--- src/rtl/csa_accum.sv ---
// csa_accum: packetised carry-save accumulator.
//
// Each accepted beat folds two unsigned operands into a redundant sum/carry
// pair through two 3:2 compressor levels, so the accumulate loop has no carry
// propagation. The beat flagged in_last ends the packet; the pair is then
// resolved with a single carry-propagate add and the result is offered on a
// valid/ready port until the consumer takes it.
//
// Parameters:
//   WIDTH  operand / accumulator / result width (>= 4)
//   CNT_W  width of the saturating beat counter
//
// Ports:
//   clk, rst              rising-edge clock, asynchronous active-high reset
//   in_valid, in_ready    operand beat handshake (in_ready is registered)
//   ain, bin              unsigned operands, WIDTH bits
//   in_last               final beat of the packet, sampled on transfer
//   out_valid, out_ready  result handshake (out_valid is registered)
//   result                packet sum mod 2^WIDTH
//   cnt                   beats accepted in the packet, saturating
//   ovf                   sticky unsigned overflow of the packet sum
//
// Build option:
//   CSA_ACCUM_OVF_EN  when defined, overflow tracking is built; otherwise
//                     ovf is tied to 0.

module csa_accum #(
    parameter int unsigned WIDTH = 48,
    parameter int unsigned CNT_W = 8
) (
    input  logic             clk,
    input  logic             rst,
    input  logic             in_valid,
    output logic             in_ready,
    input  logic [WIDTH-1:0] ain,
    input  logic [WIDTH-1:0] bin,
    input  logic             in_last,
    output logic             out_valid,
    input  logic             out_ready,
    output logic [WIDTH-1:0] result,
    output logic [CNT_W-1:0] cnt,
    output logic             ovf
);

    typedef enum logic [1:0] {
        ST_ACC     = 2'd0,
        ST_RESOLVE = 2'd1,
        ST_OUT     = 2'd2
    } state_t;

    state_t           state_q, state_d;
    logic [WIDTH-1:0] s_q, s_d;
    logic [WIDTH-1:0] c_q, c_d;
    logic [CNT_W-1:0] cnt_q, cnt_d;
    logic [WIDTH-1:0] result_q, result_d;
    logic             in_ready_q, in_ready_d;
    logic             out_valid_q, out_valid_d;

    logic [WIDTH-1:0] s1, c1, c1_sh, s2, c2;
    logic [WIDTH-1:0] res_sum;
    logic             xfer;

    // in_ready_q is only ever high in ACC, so it alone qualifies a transfer
    assign xfer = in_valid & in_ready_q;

    // Two 3:2 compressor levels: (s,c,ain) then (s1,c1<<1,bin)
    always_comb begin
        s1    = s_q ^ c_q ^ ain;
        c1    = (s_q & c_q) | (s_q & ain) | (c_q & ain);
        c1_sh = c1 << 1;
        s2    = s1 ^ c1_sh ^ bin;
        c2    = (s1 & c1_sh) | (s1 & bin) | (c1_sh & bin);
    end

`ifdef CSA_ACCUM_OVF_EN
    logic ovf_q, ovf_d;
    logic res_carry;

    assign {res_carry, res_sum} = {1'b0, s_q} + {1'b0, c_q};

    // Every bit of weight 2^WIDTH dropped from the redundant pair means the
    // true sum has already reached 2^WIDTH; otherwise the final add decides.
    always_comb begin
        ovf_d = ovf_q;
        case (state_q)
            ST_ACC: begin
                if (xfer && (c1[WIDTH-1] || c2[WIDTH-1])) begin
                    ovf_d = 1'b1;
                end
            end
            ST_RESOLVE: begin
                if (res_carry) begin
                    ovf_d = 1'b1;
                end
            end
            ST_OUT: begin
                if (out_ready) begin
                    ovf_d = 1'b0;
                end
            end
            default: ovf_d = 1'b0;
        endcase
    end

    always_ff @(posedge clk or posedge rst) begin
        if (rst) begin
            ovf_q <= 1'b0;
        end else begin
            ovf_q <= ovf_d;
        end
    end

    assign ovf = ovf_q;
`else
    assign res_sum = s_q + c_q;
    assign ovf     = 1'b0;
`endif

    // Next-state and datapath update
    always_comb begin
        state_d  = state_q;
        s_d      = s_q;
        c_d      = c_q;
        cnt_d    = cnt_q;
        result_d = result_q;

        case (state_q)
            ST_ACC: begin
                if (xfer) begin
                    s_d = s2;
                    c_d = c2 << 1;
                    if (cnt_q != '1) begin
                        cnt_d = cnt_q + CNT_W'(1);
                    end
                    if (in_last) begin
                        state_d = ST_RESOLVE;
                    end
                end
            end
            ST_RESOLVE: begin
                result_d = res_sum;
                state_d  = ST_OUT;
            end
            ST_OUT: begin
                if (out_ready) begin
                    s_d     = '0;
                    c_d     = '0;
                    cnt_d   = '0;
                    state_d = ST_ACC;
                end
            end
            default: begin
                state_d = ST_ACC;
            end
        endcase

        // Handshake flags are registered copies of the next state
        in_ready_d  = (state_d == ST_ACC);
        out_valid_d = (state_d == ST_OUT);
    end

    always_ff @(posedge clk or posedge rst) begin
        if (rst) begin
            state_q     <= ST_ACC;
            s_q         <= '0;
            c_q         <= '0;
            cnt_q       <= '0;
            result_q    <= '0;
            in_ready_q  <= 1'b0;
            out_valid_q <= 1'b0;
        end else begin
            state_q     <= state_d;
            s_q         <= s_d;
            c_q         <= c_d;
            cnt_q       <= cnt_d;
            result_q    <= result_d;
            in_ready_q  <= in_ready_d;
            out_valid_q <= out_valid_d;
        end
    end

    assign in_ready  = in_ready_q;
    assign out_valid = out_valid_q;
    assign result    = result_q;
    assign cnt       = cnt_q;

endmodule

--- config.mk ---
export PLATFORM = ihp-sg13g2
export DESIGN_NAME = csa_accum
export DESIGN_NICKNAME = d
export VERILOG_FILES = /design/src/rtl/csa_accum.sv
export SDC_FILE = /design/constraint.sdc
export NUM_CORES = 1
export LEC_CHECK = 0
export BUFFER_PORTS_ARGS = -buffer_cell sg13g2_buf_2
export CAP_MARGIN = 25
export CORE_MARGIN = 24
export CORE_UTILIZATION = 51
export CTS_CLUSTER_SIZE = 7
export DETAILED_ROUTE_END_ITERATION = 8
export PLACE_DENSITY = 0.8
export RECOVER_POWER = 25
export SLEW_MARGIN = 20
export SYNTH_ARGS = -nofsm -noshare
export SYNTH_HDL_FRONTEND = slang
export SYNTH_SLANG_ARGS = --single-unit
--- constraint.sdc ---
create_clock -name clk -period 2.88 [get_ports clk]
set_input_delay 0.144 -clock clk [delete_from_list [all_inputs] [get_ports clk]]
set_output_delay 0.144 -clock clk [all_outputs]
set_load 0.02 [all_outputs]
==> results of run 1 <==
## routing by layer
metal / vias up / global-route usage (%) / wire (µm)
Metal1: 5264 / - / -
Metal2: 4526 / 22.2 / 22200
Metal3: 212 / 14.1 / 18200
Metal4: 4 / 0.282 / 1340
Metal5: - / 0 / 37
## flip-flops by register name (all words and copies together), names as in the netlist
name,count
c_q,47
cnt,8
in_ready,1
out_valid,1
result,48
s_q,48
state_q,1
## worst max-delay path, stage by stage (launching register included)
cell and delay (ns):
sg13g2_dfrbpq_1 0.22, sg13g2_nand2_1 0.11, sg13g2_nand4_1 0.26, sg13g2_and3_1 0.15, sg13g2_a22oi_1 0.15, sg13g2_a21oi_2 0.10
sg13g2_a221oi_1 0.29, sg13g2_buf_1 0.18, sg13g2_a221oi_1 0.09, sg13g2_or3_1 0.22, sg13g2_a221oi_1 0.27, sg13g2_o21ai_1 0.13
sg13g2_xnor2_1 0.11, sg13g2_mux2_1 0.12
## path summary, 6_finish.rpt
check | from | endpoint | slack (ns) | cells after the start
min in group asynchronous | rst | s_q[25] | 0.20 | 2
min reg2reg | result[10] | result[10] | 0.28 | 2
max in group asynchronous | rst | c_q[7] | 1.90 | 5
max | s_q[6] | result[44] | 0.34 | 13
max reg2reg | s_q[6] | result[44] | 0.34 | 13
min | bin[40] | c_q[41] | 0.06 | 4
## metrics by stage
stage	instance area [µm²]	total power, mW	hold WS (ns)	std cells	worst slack (ns)
after floorplan	20100	8.43	0.241	1443	0.696
after global placement	21200	9.39	0.271	1560	0.460
after detailed placement	21200	9.57	0.276	1560	0.344
after CTS	22800	12.0	0.0280	1618	0.341
after global routing	22800	12.7	0.0321	1618	0.0759
final	22800	12.0	0.0566	1618	0.339
## timing repair
action                                  in CTS  in global routing
hold buffers                                 3                  0
gates resized for setup                      0                  0
endpoints found under the setup margin       0                  0
endpoints found under the hold margin        3                  0
## kinds of logic (layout without fill, tap and decap cells)
kind of cell / Yosys count / in the layout
simple gates: 478 / 478
mux: 6 / 6
compound gates: 385 / 385
flops: 154 / 154
xor+xnor: 242 / 242
buf+inv: 177 / 352
other cells: 1 / 1
## power groups by stage
stage / Clock (mW) / Sequential (mW) / Combinational, mW
finish: 2.39 / 4.79 / 4.81
global route: 2.51 / 4.88 / 5.34
CTS: 2.41 / 4.78 / 4.81
detailed placement: 0 / 4.80 / 4.77
global placement: 0 / 4.76 / 4.62
floorplan: 0 / 4.52 / 3.91
## cell usage in the layout, fill, tap and decap left out
| cell type | synthesis | final |
|---|---|---|
| sg13g2_tielo | 1 | 1 |
| sg13g2_nor2_1 | 175 | 175 |
| sg13g2_nor4_2 | 2 | 2 |
| sg13g2_a221oi_1 | 19 | 19 |
| sg13g2_nand3b_1 | 3 | 3 |
| sg13g2_buf_8 | 1 | 33 |
| sg13g2_a21o_1 | 68 | 68 |
| sg13g2_dfrbpq_1 | 154 | 154 |
| sg13g2_a21oi_1 | 141 | 141 |
| sg13g2_and4_1 | 1 | 1 |
| sg13g2_nand4_1 | 5 | 5 |
| sg13g2_inv_1 | 55 | 61 |
| sg13g2_a21o_2 | 1 | 1 |
| sg13g2_nand2b_1 | 10 | 10 |
| sg13g2_buf_2 | 7 | 159 |
| sg13g2_a21oi_2 | 1 | 1 |
| sg13g2_buf_16 | 0 | 16 |
| sg13g2_a22oi_1 | 14 | 14 |
| sg13g2_o21ai_1 | 141 | 141 |
| sg13g2_nor4_1 | 4 | 4 |
| sg13g2_nand2_1 | 150 | 150 |
| sg13g2_and3_1 | 3 | 3 |
| sg13g2_buf_1 | 113 | 80 |
| sg13g2_xnor2_1 | 173 | 173 |
| sg13g2_xor2_1 | 69 | 69 |
| sg13g2_nand3_1 | 16 | 16 |
| sg13g2_dlygate4sd3_1 | 0 | 3 |
| sg13g2_nor3_1 | 67 | 67 |
| sg13g2_nor2b_1 | 8 | 8 |
| sg13g2_or3_1 | 5 | 5 |
| sg13g2_or4_1 | 1 | 1 |
| sg13g2_and2_1 | 15 | 15 |
| sg13g2_mux2_1 | 6 | 6 |
| sg13g2_or2_1 | 13 | 13 |
## layout make-up
cell class	count	area (µm²)
fillers	2076	15400
multi-input cells	1111	11300
flip-flops and latches	154	7540
repair buffers	242	2070
clock buffers	49	1500
inverters	55	299
clock inverters	6	32.7
tie cells	1	7.26
==> metrics.yaml, run 1 <==
p_leak_nw: 1100
cap_viol_max_count: 0
io-pin-count: 160
syn-mean-instance-area_um2: 13.9
path_class: "flop to flop"
crit_fanout: 7
yosys-mux-area-fraction_pct: 0.541
combinationalPowerShare_pct: 40.1
yosysSeqAreaShare_pct: 37.5
timing.critical_path.from_type: "flop"
share_clk_of_total_power_pct: 20.0
final-hold-violation-count: 0
fanout_violations: 1
maxSlewViolCount: 0
post-route-drc-count: 0
cellPowerDensity_nw_per_um2: 526
netlist_instances: 1443
syn_nets: 1544
place.detailed.hpwl_mm: 33.6
switchingPower_mw: 4.19
antenna-diode-count: 0
maxClockFrequency_ghz: 0.393
fin_util_pct: 59.7
core-area_um2: 38200
seqPwrFrac_pct: 39.9
synth.cells.most_frequent: "175 x sg13g2_nor2_1, 173 x sg13g2_xnor2_1, 154 x sg13g2_dfrbpq_1"
clock_latency_ns: 0.37
yosysTopAreaCell: "sg13g2_dfrbpq_1"
n_tap_cell: 0
finalNetCount: 1715
synthFlopType: "sg13g2_dfrbpq_1"
die-height_um: 247
timing_worst_slew_pin_value_ns: 0.710
die-width_um: 247
compound_gate_fraction_of_synth_area_pct: 19.3
hold_class: "input pin to flop"
fraction_of_final_layout_cells_with_drive_strength_greater_than_1_pct: 13.1
postSynthRegisterBits: 154
synth_xor_xnor_area_share_pct: 17.5
peakVddDrop_uv: 7040
initial_antenna_violation_count: 0
ys_top_cells_by_area: "sg13g2_dfrbpq_1 38%, sg13g2_xnor2_1 12%, sg13g2_a21oi_1 6.4%, sg13g2_o21ai_1 6.4%, sg13g2_nor2_1 6.3%"
gr-total-overflow: 0
ctsLongestPathBuffers: 3
route.detailed.wl_per_inst_um: 25.8
intPower_mw: 7.81
num_vias: 10000
syn_area_um2: 20100
pin_count_of_the_biggest_net_entering_global_routing: 17
violations: "max-fanout violations"
largest_family_of_logic_cells_by_synthesized_area: "compound AO/OA/AOI/OAI gates"
crit_arrival_ns: 2.79
num_rows: 51
worst_setup_path_end_kind: "flop"
starting_drt_drc_count: 536
slew_headroom_pct: 71.7
cts.reportedPaths.clkPinSlew_ns: 0.03
initial_utilization_pct: 52.6
design.die.area_um2: 60800
synth_most_common_cell: "sg13g2_nor2_1"
final_total_negative_setup_slack_ns: 0
number_of_buffers_inserted_by_port_buffering: 158
synth.yosys.warnings: 1
cts_root_buffer_type: "sg13g2_buf_8"
final_report_setup_violation_count: 0
syn2layout_area_growth_pct: 13.4
avgViaCountPerCell: 6.18
numClockSinks: 154
final.period_utilization_pct: 88.2
tritoncts: "done"
htreeDepth: 5
timing.final.crit_period_ns: 2.54
swShare_pct: 34.9
post-synth-top-area-fraction_pct: 37.5
final_antenna_violating_net_count: 0
synthDistinctLibCells: 33
run_status: "finished with violations"
number_of_cts_inserted_buffers: 49
gr-usage-all-layers_pct: 8.93
finalClockSkew_ns: 0.00567
drt_first_pass_iters: 5
gp_congestion: 0.528
global_route_wire_length_before_repair_mm: 65.3
cts.repair_timing.setup_buffer_count: 0
wirelength_mm: 41.8
grt_setup_unrepaired: "no"
vias_in_the_first_global_route: 10100
share_of_synthesized_cell_area_in_and_or_nand_and_nor_gates_pct: 19.1
critical_path_required_ns: 3.13
(Power assumes the default switching activity.)
==> inputs of run 2 (changes only) <==
--- a/config.mk
+++ b/config.mk
@@ -5,13 +5,14 @@
 export SDC_FILE = /design/constraint.sdc
 export NUM_CORES = 1
 export LEC_CHECK = 0
+export ABC_AREA = 1
 export BUFFER_PORTS_ARGS = -buffer_cell sg13g2_buf_2
 export CAP_MARGIN = 25
 export CORE_MARGIN = 24
 export CORE_UTILIZATION = 51
 export CTS_CLUSTER_SIZE = 7
 export DETAILED_ROUTE_END_ITERATION = 8
-export PLACE_DENSITY = 0.8
+export PLACE_DENSITY = 0.76
 export RECOVER_POWER = 25
 export SLEW_MARGIN = 20
 export SYNTH_ARGS = -nofsm -noshare
==> metrics.yaml, run 2 <==
run_status: "finished with violations"
violations: "max-fanout violations"
intPower_mw: 7.51
syn_nets: 1581
final-hold-violation-count: 0
fanout_violations: 1
cts_root_buffer_type: "sg13g2_buf_8"
cap_viol_max_count: 0
layout.cells.most_common: "sg13g2_inv_1"
ctsLongestPathBuffers: 3
pin_count_of_the_biggest_net_entering_global_routing: 17
die-height_um: 240
yosysSeqAreaShare_pct: 40.2
global_route_wire_length_before_repair_mm: 62.8
gp_congestion: 0.533
layout.cell_area.non_filler_um2: 22400
share_clk_of_total_power_pct: 20.7
wirelength_metal2_mm: 21.8
combinationalPowerShare_pct: 39.8
place.detailed.hpwl_mm: 32.4
post-route-drc-count: 0
detail_route_metal3_wl_mm: 17.8
highest_count_cells_in_the_layout_ignoring_fill_and_taps: "245 x sg13g2_inv_1, 221 x sg13g2_nand2_1, 159 x sg13g2_buf_2"
gr-usage-all-layers_pct: 9.16
core-area_um2: 36200
syn-mean-instance-area_um2: 12.7
grt_setup_unrepaired: "yes"
tritoncts: "done"
cellPowerDensity_nw_per_um2: 517
critical_path_required_ns: 3.11
synthDistinctLibCells: 26
seqPwrFrac_pct: 39.5
gr-total-overflow: 0
number_of_buffers_inserted_by_port_buffering: 158
ys_top_cells_by_area: "sg13g2_dfrbpq_1 40%, sg13g2_nand2_1 8.9%, sg13g2_o21ai_1 7.4%, sg13g2_inv_1 6.9%, sg13g2_a21oi_1 6.8%"
drt_first_pass_iters: 5
finalNetCount: 1878
cts.reportedPaths.clkPinSlew_ns: 0.03
timing_worst_slew_pin_value_ns: 0.448
synthFlopType: "sg13g2_dfrbpq_1"
maxClockFrequency_ghz: 0.351
n_tap_cell: 0
die-width_um: 240
finalClockSkew_ns: 0.00842
routed-wl-metal4_mm: 1.81
peakVddDrop_uv: 20100
p_leak_nw: 989
timing.critical_path.from_type: "flop"
number_of_cts_inserted_buffers: 49
critPathMostFrequentCell: "sg13g2_buf_1"
avgViaCountPerCell: 5.84
fraction_of_final_layout_cells_with_drive_strength_greater_than_1_pct: 15.8
timing.final.crit_period_ns: 2.85
syn_area_um2: 18800
final.period_utilization_pct: 98.9
crit_slowest_cell: "sg13g2_dfrbpq_1"
final.setup.worst_slack_ns: 0.0318
switchingPower_mw: 4.08
postSynthRegisterBits: 154
synth_most_common_cell: "sg13g2_inv_1"
design.die.area_um2: 57500
num_vias: 10400
slew_headroom_pct: 82.1
wirelength_mm: 41.4
syn2layout_area_growth_pct: 19.6
crit_fanout: 4
initial_utilization_pct: 51.8
htreeDepth: 5
io-pin-count: 160
crit_arrival_ns: 3.08
yosysTopAreaCell: "sg13g2_dfrbpq_1"
swShare_pct: 35.2
numClockSinks: 154
placement.setup.worst_slack_ns: 0.145
hold_class: "input pin to flop"
clock_latency_ns: 0.37
path_class: "flop to flop"
synth.yosys.warnings: 1
route.detailed.wl_per_inst_um: 23.2
worst_setup_path_end_kind: "flop"
num_rows: 50
post-synth-top-area-fraction_pct: 40.2
netlist_instances: 1480
final_antenna_violating_net_count: 0
report.power.total_mw: 11.6
initial_antenna_violation_count: 0
starting_drt_drc_count: 631
antenna-diode-count: 0
vias_in_the_first_global_route: 10000
slowest_delay_ns: 0.20
final.fill_count: 1985
dpl-instance-area_um2: 20400
maxSlewViolCount: 0
final_report_setup_violation_count: 0
synth.cells.most_frequent: "239 x sg13g2_inv_1, 229 x sg13g2_nand2_1, 154 x sg13g2_dfrbpq_1, 154 x sg13g2_o21ai_1, 145 x sg13g2_nor2_1"
[run 2: changes by cell type after synthesis, moves of 59 or more]
cell / previous run / this run
sg13g2_inv_1: 55 / 239
sg13g2_nand3_1: 16 / 119
sg13g2_xnor2_1: 173 / 70
sg13g2_buf_1: 113 / 32
sg13g2_nand2_1: 150 / 229
sg13g2_nor3_1: 67 / 8
[run 2: final timing paths]
path	endpoint	startpoint	depth (start not counted)	slack, ns
max	s_q[2]	c_q[1]	36	0.03
min	c_q[33]	bin[32]	4	0.04
max reg2reg	s_q[2]	c_q[1]	36	0.03
min reg2reg	result[45]	result[45]	2	0.29
max in group asynchronous	c_q[44]	rst	5	1.97
min in group asynchronous	result[31]	rst	3	0.28
[run 2: stage by stage]
stage | TNS [ns] | hold slack (ns) | util (%) | cells
2_1_floorplan | 0 | 0.226 | - | 1480
3_3_place_gp | 0 | 0.285 | 56.5 | 1673
3_5_place_dp | 0 | 0.289 | 56.5 | 1673
4_1_cts | 0 | 0.0102 | 60.8 | 1731
5_1_grt | -1.04 | 0.0263 | 62.0 | 1781
6_report | 0 | 0.0438 | 62.0 | 1781
[run 2: kinds of logic after synthesis]
family	Yosys count	synth area share, %
simple gates	623	27.2
compound gates	345	17.7
buf+inv	272	8.25
flops	154	40.2
xor+xnor	85	6.58
other cells	1	0.0387
[run 2: metal layers]
layer   vias up  track usage [%]  part of all wire (%)
Metal3      294             14.4                    43
Metal4        2            0.331                   4.4
Metal1     5457                -                     -
Metal5        -                0                 0.039
Metal2     4645             22.9                    53
[run 2: what timing repair did]
action                                 4_1_cts  5_1_grt
hold buffers                                 3        0
endpoints found under the hold margin        5        0
setup buffers                                0       50
gates resized for setup                      0       12
setup endpoints to repair                    0       12
[run 2: layout make-up]
type	instances	area (µm²)	area share, %
tie cells	1	7.26	0.0324
inverters	239	1300	5.80
repair buffers	279	2340	10.4
multi-input cells	1053	9690	43.2
clock buffers	49	1500	6.71
clock inverters	6	32.7	0.146
flip-flops and latches	154	7550	33.6
[run 2: power groups by stage]
| stage | Combinational, mW | Sequential, mW | Clock, mW |
|---|---|---|---|
| finish | 4.62 | 4.58 | 2.40 |
| global route | 5.18 | 4.67 | 2.52 |
| CTS | 4.48 | 4.59 | 2.41 |
| detailed placement | 4.43 | 4.60 | 0 |
| global placement | 4.31 | 4.58 | 0 |
| floorplan | 3.08 | 4.69 | 0 |
[run 2: critical path: cells and delay by family, from the launching register on]
kind	cells	cell delay, ns
AO/OA/AOI/OAI	4	0.35
buffers and inverters	29	1.95
flip-flops	1	0.20
AND/OR/NAND/NOR	3	0.20
==> inputs of run 3 (changes only) <==
--- a/config.mk
+++ b/config.mk
@@ -12,8 +12,9 @@
 export CORE_UTILIZATION = 51
 export CTS_CLUSTER_SIZE = 7
 export DETAILED_ROUTE_END_ITERATION = 8
-export PLACE_DENSITY = 0.76
+export PLACE_DENSITY = 0.87
 export RECOVER_POWER = 25
+export SETUP_SLACK_MARGIN = 0.02
 export SLEW_MARGIN = 20
 export SYNTH_ARGS = -nofsm -noshare
 export SYNTH_HDL_FRONTEND = slang
==> metrics.yaml, run 3 (same netlist as run 2, synthesis figures left out) <==
htreeDepth: 5
hold_class: "input pin to flop"
drt_first_pass_iters: 4
design.die.area_um2: 57500
highest_count_cells_in_the_layout_ignoring_fill_and_taps: "245 x sg13g2_inv_1, 217 x sg13g2_nand2_1, 198 x sg13g2_buf_1"
layout.cells.most_common: "sg13g2_inv_1"
finalNetCount: 1963
initial_antenna_violation_count: 0
timing.critical_path.from_type: "flop"
final-hold-violation-count: 0
buffers_inverters_on_critical_path: 31
peakVddDrop_uv: 13100
rr_worst_depth: 35
metal3_track_utilization_from_global_routing_pct: 14.1
fin_util_pct: 63.7
slowest_delay_ns: 0.19
global_route.usage.metal2_pct: 23.6
vias_in_the_first_global_route: 10000
number_of_cts_inserted_buffers: 49
avgViaCountPerCell: 5.98
worstSetupStartpoint: "s_q[1]"
gp_congestion: 0.540
num_rows: 50
worst-path-stages: 35
post-route-drc-count: 0
clock_latency_ns: 0.37
maxSlewViolCount: 0
critical_path_required_ns: 3.13
fraction_of_final_layout_cells_with_drive_strength_greater_than_1_pct: 15.8
cts.reportedPaths.clkPinSlew_ns: 0.03
place.detailed.hpwl_mm: 32.6
number_of_buffers_inserted_by_port_buffering: 158
timing.rr.end: "result[3]"
wirelength_mm: 44.6
critPathMostFrequentCell: "sg13g2_buf_1"
final.fill_count: 1805
route.detailed.wl_per_inst_um: 23.9
pin_count_of_the_biggest_net_entering_global_routing: 17
p_leak_nw: 984
cts_root_buffer_type: "sg13g2_buf_8"
final_antenna_violating_net_count: 0
crit_slowest_cell: "sg13g2_dfrbpq_2"
run_status: "finished with violations"
cellPowerDensity_nw_per_um2: 520
final.setup.worst_slack_ns: -0.115
finalClockSkew_ns: 0.00768
worst_setup_path_end_kind: "flop"
num_vias: 11200
critical_path.top_delay_family: "buffers and inverters"
final_cell_count_no_fill: 1866
crit_fanout: 4
die-height_um: 240
global_route.peak_usage_layer: "Metal2"
gr-total-overflow: 0
syn2layout_area_growth_pct: 23.0
groute.layer.metal4.usage_pct: 0.158
core-area_um2: 36200
slew_headroom_pct: 85.6
report.power.total_mw: 12.0
crit_arrival_ns: 3.25
initial_utilization_pct: 51.8
timing.final.crit_period_ns: 2.99
maxClockFrequency_ghz: 0.334
tritoncts: "done"
cap_viol_max_count: 0
ctsLongestPathBuffers: 3
timing_worst_slew_pin_value_ns: 0.360
io-pin-count: 160
starting_drt_drc_count: 714
grt_setup_unrepaired: "yes"
layout.cell_area.non_filler_um2: 23100
antenna-diode-count: 0
gr-usage-all-layers_pct: 9.22
r2r_setup_slack_ns: -0.11
numClockSinks: 154
final.period_utilization_pct: 104
violations: "max-fanout violations, negative setup slack"
crit-reg2reg-launch: "s_q[1]"
path_class: "flop to flop"
final_report_setup_violation_count: 5
placement.setup.worst_slack_ns: 0.131
dpl-instance-area_um2: 20400
crit_path_end: "result[3]"
fanout_violations: 1
numPlacedInstances: 1671
n_tap_cell: 0
global_route_wire_length_before_repair_mm: 63.6
die-width_um: 240
-- run 3: how the worst min path moves through the flow --
stage                     from    endpoint  slack [ns]  cells after the start
floorplan            out_ready      cnt[1]        0.23                      1
global placement    result[46]  result[46]        0.29                      2
detailed placement  result[44]  result[44]        0.29                      2
CTS                    bin[35]     c_q[36]        0.02                      4
global route           bin[23]     c_q[24]        0.03                      4
finish                 bin[23]     c_q[24]        0.04                      4
-- run 3: area by class of cell --
class | count | area (µm²) | share of cell area (%)
timing repair buffer | 364 | 2960 | 12.8
tie | 1 | 7.26 | 0.0315
inverter | 239 | 1300 | 5.64
sequential | 154 | 7550 | 32.7
multi-input combinational | 1053 | 9710 | 42.1
clock inverter | 6 | 32.7 | 0.142
clock buffer | 49 | 1500 | 6.52
-- run 3: metrics by stage --
| step | hold slack, ns | setup TNS, ns |
|---|---|---|
| CTS | 0.0195 | 0 |
| detailed placement | 0.291 | 0 |
| floorplan | 0.226 | 0 |
| finish | 0.0438 | -0.287 |
| global placement | 0.287 | 0 |
| global route | 0.0299 | -1.93 |
-- run 3: metal layers --
layer | wire length (µm) | vias up | share of wire (%)
Metal5 | 19 | - | 0.043
Metal4 | 3640 | 5 | 8.2
Metal2 | 22900 | 5006 | 51
Metal3 | 18100 | 504 | 41
Metal1 | - | 5635 | -
-- run 3: power breakdown --
part	internal, mW	total, mW	switching, mW
Sequential	4.20	4.60	0.402
Clock	1.65	2.40	0.745
Combinational	1.84	5.00	3.15
Total	7.69	12.0	4.30
-- run 3: worst min-delay path: stages --
cell	delay, ns
sg13g2_buf_2	0.06
sg13g2_a21o_1	0.08
sg13g2_nand3_1	0.05
sg13g2_o21ai_1	0.04
-- run 3: timing repair --
action,4_1_cts,5_1_grt
hold buffers,3,0
setup buffers,0,140
resized for setup,0,20
hold endpoints to repair,4,0
setup endpoints to repair,0,14
